File: config.mk
export PLATFORM = asap7
export DESIGN_NAME = button_press_decoder
export DESIGN_NICKNAME = d
export VERILOG_FILES = /design/src/rtl/button_pkg.sv /design/src/rtl/debounce_filter.sv /design/src/rtl/button_press_decoder.sv
export SDC_FILE = /design/constraint.sdc
export NUM_CORES = 1
export LEC_CHECK = 0
export BUFFER_PORTS_ARGS = -buffer_cell BUFx4_ASAP7_75t_R
export CAP_MARGIN = 25
export CELL_PAD_IN_SITES_DETAIL_PLACEMENT = 1
export CELL_PAD_IN_SITES_GLOBAL_PLACEMENT = 1
export CORE_ASPECT_RATIO = 0.9
export CORE_MARGIN = 1
export CORE_UTILIZATION = 44
export CORNER = BC
export CTS_CLUSTER_SIZE = 16
export DETAILED_ROUTE_END_ITERATION = 16
export PLACE_DENSITY_LB_ADDON = 0.1
export SYNTH_ARGS = -nofsm -noshare
export SYNTH_HDL_FRONTEND = slang
export SYNTH_HIERARCHICAL = 1
export SYNTH_MINIMUM_KEEP_SIZE = 0
export SYNTH_SLANG_ARGS = --single-unit
File: constraint.sdc
# times in ps, capacitances in fF
create_clock -name clk -period 195 [get_ports clk]
set_clock_uncertainty 15 [all_clocks]
set_input_delay 19.5 -clock clk [delete_from_list [all_inputs] [get_ports clk]]
set_output_delay 19.5 -clock clk [all_outputs]
set_load 1 [all_outputs]
File: src/rtl/button_pkg.sv
// Shared constants and FSM encoding for push-button handling on the 20 MHz board.
// Default cycle counts are derived here so every switch block agrees on timing.
package button_pkg;

  localparam int unsigned CLK_HZ      = 20_000_000;
  localparam int unsigned DEBOUNCE_MS = 10;
  localparam int unsigned LONG_MS     = 1000;

  localparam int unsigned DEFAULT_DEBOUNCE_CYC = (CLK_HZ / 1000) * DEBOUNCE_MS;
  localparam int unsigned DEFAULT_LONG_CYC     = (CLK_HZ / 1000) * LONG_MS;

  typedef enum logic [1:0] {
    ST_IDLE    = 2'd0,
    ST_PRESSED = 2'd1,
    ST_HELD    = 2'd2
  } btn_state_e;

  // Width of a counter that must hold 0 .. n-1 (at least one bit).
  function automatic int unsigned cnt_width(input int unsigned n);
    return (n > 1) ? $clog2(n) : 1;
  endfunction

endpackage

File: src/rtl/debounce_filter.sv
// Two-flop synchronizer plus stability counter for one mechanical switch.
// level is the accepted pressed state (1 = pressed) regardless of pin polarity.
module debounce_filter
  import button_pkg::*;
#(
  parameter int unsigned DEBOUNCE_CYC = DEFAULT_DEBOUNCE_CYC,
  parameter bit          ACTIVE_LOW   = 1'b1
) (
  input  logic clk,
  input  logic rst_n,
  input  logic raw,
  output logic level
);

  localparam int unsigned     DW       = cnt_width(DEBOUNCE_CYC);
  localparam logic [DW-1:0]   CNT_LAST = DW'(DEBOUNCE_CYC - 1);
  localparam logic            IDLE_PIN = ACTIVE_LOW;

  logic          sync1_q;
  logic          sync2_q;
  logic          level_q;
  logic          level_d;
  logic [DW-1:0] cnt_q;
  logic [DW-1:0] cnt_d;
  logic          sample;

  assign sample = sync2_q ^ ACTIVE_LOW;

  // Any sample agreeing with the accepted level restarts the stability window.
  always_comb begin
    level_d = level_q;
    cnt_d   = cnt_q;
    if (sample == level_q) begin
      cnt_d = '0;
    end else if (cnt_q == CNT_LAST) begin
      level_d = ~level_q;
      cnt_d   = '0;
    end else begin
      cnt_d = cnt_q + DW'(1);
    end
  end

  always_ff @(posedge clk or negedge rst_n) begin
    if (!rst_n) begin
      sync1_q <= IDLE_PIN;
      sync2_q <= IDLE_PIN;
      level_q <= 1'b0;
      cnt_q   <= '0;
    end else begin
      sync1_q <= raw;
      sync2_q <= sync1_q;
      level_q <= level_d;
      cnt_q   <= cnt_d;
    end
  end

  assign level = level_q;

endmodule

File: src/rtl/button_press_decoder.sv
// Classifies debounced presses into short (on release) and long (at threshold)
// events, and keeps a wrapping count of short presses.
module button_press_decoder
  import button_pkg::*;
#(
  parameter int unsigned DEBOUNCE_CYC = DEFAULT_DEBOUNCE_CYC,
  parameter int unsigned LONG_CYC     = DEFAULT_LONG_CYC,
  parameter bit          ACTIVE_LOW   = 1'b1
) (
  input  logic       clk,
  input  logic       rst_n,
  input  logic       btn_in,
  output logic       btn_level,
  output logic       short_press,
  output logic       long_press,
  output logic [7:0] press_count,
  output btn_state_e state_dbg
);

  localparam int unsigned   HW        = cnt_width(LONG_CYC);
  localparam logic [HW-1:0] HOLD_LAST = HW'(LONG_CYC - 1);
  localparam logic [HW-1:0] HOLD_PRE  = HW'(LONG_CYC - 2);

  logic          level_w;
  btn_state_e    state_q, state_d;
  logic [HW-1:0] hold_q, hold_d;
  logic          short_q, short_d;
  logic          long_q, long_d;
  logic [7:0]    count_q, count_d;

  debounce_filter #(
    .DEBOUNCE_CYC (DEBOUNCE_CYC),
    .ACTIVE_LOW   (ACTIVE_LOW)
  ) u_filter (
    .clk   (clk),
    .rst_n (rst_n),
    .raw   (btn_in),
    .level (level_w)
  );

  // Release is tested before the threshold so a simultaneous fall is a short press.
  // The long pulse registers on the edge where the hold count lands on LONG_CYC-1.
  always_comb begin
    state_d = state_q;
    hold_d  = hold_q;
    short_d = 1'b0;
    long_d  = 1'b0;
    count_d = count_q;
    case (state_q)
      ST_IDLE: begin
        if (level_w) begin
          state_d = ST_PRESSED;
          hold_d  = '0;
        end
      end
      ST_PRESSED: begin
        if (!level_w) begin
          short_d = 1'b1;
          count_d = count_q + 8'd1;
          state_d = ST_IDLE;
        end else if (hold_q == HOLD_PRE) begin
          long_d  = 1'b1;
          hold_d  = HOLD_LAST;
          state_d = ST_HELD;
        end else begin
          hold_d = hold_q + HW'(1);
        end
      end
      ST_HELD: begin
        if (!level_w) begin
          state_d = ST_IDLE;
        end
      end
      default: state_d = ST_IDLE;
    endcase
  end

  always_ff @(posedge clk or negedge rst_n) begin
    if (!rst_n) begin
      state_q <= ST_IDLE;
      hold_q  <= '0;
      short_q <= 1'b0;
      long_q  <= 1'b0;
      count_q <= 8'd0;
    end else begin
      state_q <= state_d;
      hold_q  <= hold_d;
      short_q <= short_d;
      long_q  <= long_d;
      count_q <= count_d;
    end
  end

  assign btn_level   = level_w;
  assign short_press = short_q;
  assign long_press  = long_q;
  assign press_count = count_q;
  assign state_dbg   = state_q;

endmodule
==> results.cfg <==
[sta]
worstMarginPinSlew_ps = 138
hold_viol_final = 0
min_period_ps = 199
drv_slew = 0
setup_viol = 6
fin_crit_sh_pct = 102
worst_slack_ps = -4.44
rsz0062_at_grt = yes
timing.hold.ws_ps = 4.84
maxSlewHeadroom_pct = 56.8
fmax_ghz = 5.01

[pwr]
power.internal_w = 0.000560
power_w = 0.000761
irDropWorstVdd_v = 0.00848
leakagePower_nw = 36.4
swShare_pct = 26.3
p_comb_share_pct = 5.3
powerDensity_mw_per_mm2 = 12300
power.switching_w = 0.000200
clock_power_share_pct = 61.5
seqPwrFrac_pct = 33.2

[critical_path]
r2r_cells = 5
r2r_end = hold_q[16]
timing.rr.start = hold_q[1]
setup.worst_path.start_class = flop
end_kind = flop
crit_fanout = 8
crit_arrival_ps = 216
r2r_slack_ps = -4
required_ps = 212
crit_type = reg -> reg

[route]
drc = 0
wl_m3_microns = 504
vias = 3644
vias_per_cell = 6.61
drtIter0Drc = 69
drt-m2-wl_microns = 434
dr.pass1.iters = 2
wl_per_cell_microns = 1.86
ant_nets = 0
drt-total-wl_microns = 1020
dr_wl_m4_microns = 73

[floorplanning]
core_area_sq_um = 107
chipHeight_microns = 11.9
pin_count = 16
rows = 36
die-area_sq_um = 155
initial_core_util_pct = 45.1
chipWidth_microns = 13.0

[final_layout]
layout_commonest_cell = BUFx3
antenna_cells = 0
area_growth_pct = 28.2
nets = 477
fin_cells = 551
layout_common_cells = BUFx3 (64), DFFASRHQNx1 (58), TIEHIx1 (58)
drive_above_1_share_pct = 34.4

[placement]
hpwlAfterDp_microns = 753
port_buffers = 15
dpl.cell_count = 517
gp_congestion = 0.537
place_ws_ps = -4.23

[yosys]
ys_seq_elements = 58
ys_types = 36
synth_area_per_cell_sq_um = 0.144
async_reset_ff_share_pct = 100
synth-seq-area-share_pct = 45.7
syn_area_sq_um = 48.1
yosysWarnings = 33
syn_inst = 334
synthFlopType = DFFASRHQNx1

[global_route]
grt_max_degree = 41
grt_overflow = 0
grt_pass1_wl_microns = 1660
grt_use_total_pct = 8.47
grt_pass1_vias = 3476

[clock_tree]
cts.sinks = 58
cts_tree = done
cts_max_path_buffers = 2
root_buffer = BUFx4
clk_latency_ps = 46
numCtsBuffers = 9
clk_pin_slew_ps = 16
htreeDepth = 3

[status]
violations = setup timing
status = complete, but fails checks

[run]
drv_cap = 0

[hold_path]
hp-class = in -> async
## layout make-up
cell class | count | area [sq um]
fill | 789 | 44.9
multi-input combinational | 210 | 22.4
sequential | 58 | 22.0
timing repair buffer | 92 | 8.37
tie | 58 | 2.54
clock buffer | 15 | 2.20
tap | 72 | 2.10
inverter | 45 | 2.01
clock inverter | 1 | 0.102
## synthesized netlist by cell type (2+ instances only)
master,instances,area share [%]
AO21x1,6,1.1
OR3x4,3,0.82
AND5x1,5,1.2
OA31x2,2,0.91
XNOR2x2,9,3.0
AND4x1,7,1.5
AO22x1,4,1.1
BUFx6f,4,1.2
OR4x2,2,0.49
NOR2x1,7,1.3
AO32x1,2,0.49
AND3x2,2,0.42
AOI21x1,2,0.49
OA21x2,6,1.3
INVx1,45,4.1
AO31x2,2,0.97
OR2x2,8,1.5
AND2x2,10,1.8
BUFx3,6,1.1
OR5x1,10,2.4
NAND2x1,16,2.9
TIEHIx1,2,0.18
OA211x2,3,0.73
DFFASRHQNx1,58,46
AND3x1,22,4.0
OAI21x1,20,4.9
NOR3x1,3,1.0
OR4x1,24,5.1
OR3x1,30,5.5
BUFx2,8,1.2
## flip-flops by register name (all words and copies together), names as in the netlist
register,flops
hold_q,25
u_filter/cnt_q,18
press_count,8
state_dbg,2
long_press,1
short_press,1
u_filter/level,1
u_filter/sync1_q,1
u_filter/sync2_q,1
## how the worst max path moves through the flow
stage	to	startpoint
2_1_floorplan	hold_q[21]	hold_q[0]
3_3_place_gp	hold_q[16]	hold_q[0]
3_5_place_dp	hold_q[16]	hold_q[0]
4_1_cts	hold_q[16]	hold_q[1]
5_1_grt	hold_q[14]	hold_q[0]
6_report	hold_q[16]	hold_q[1]
## routing by layer
layer	vias to the layer above	global-route usage (%)	part of all wire, %
M5	0	1.72	1.2
M1	1398	-	-
M2	2075	20.4	42
M3	155	16.9	49
M4	16	2.46	7.1
M6	0	0	0
M7	-	0	0
## kinds of logic after synthesis
kind of cell / Yosys count / share of synthesized area [%]
other cells: 2 / 0.182
xor+xnor: 11 / 3.70
buf+inv: 64 / 7.85
compound gates: 48 / 12.2
simple gates: 151 / 30.4
flops: 58 / 45.7
## metrics by stage
stage / instance area [sq um] / utilization, % / setup TNS (ps)
2_1_floorplan: 50.6 / - / -45.6
3_3_place_gp: 57.8 / 54.3 / -2.32
6_report: 61.7 / 57.9 / -19.5
5_1_grt: 61.7 / 57.9 / -51.6
3_5_place_dp: 57.8 / 54.3 / -12.0
4_1_cts: 61.1 / 57.3 / -19.2
## power by group through the flow
stage	registers [W]	logic (W)	clock network [W]
after floorplan	0.000260	0.0000188	0
after global placement	0.000259	0.0000363	0
after detailed placement	0.000259	0.0000365	0
after CTS	0.000253	0.0000399	0.000471
after global routing	0.000252	0.0000432	0.000487
final	0.000253	0.0000405	0.000468
## timing repair
action | 4_1_cts | 5_1_grt
cloned | 1 | 0
resized for setup | 4 | 2
setup buffers | 4 | 7
pin swaps | 6 | 11
endpoints found under the hold margin | 41 | 0
hold buffers | 8 | 0
setup endpoints to repair | 14 | 22
## critical path, stage by stage, from the launching register on
cell and delay, ps:
DFFASRHQNx1 44, OR4x1 36, BUFx6f 19, OR5x1 38, OAI21x1 12, AND3x1 19
Power figures use the tool's default switching activity.
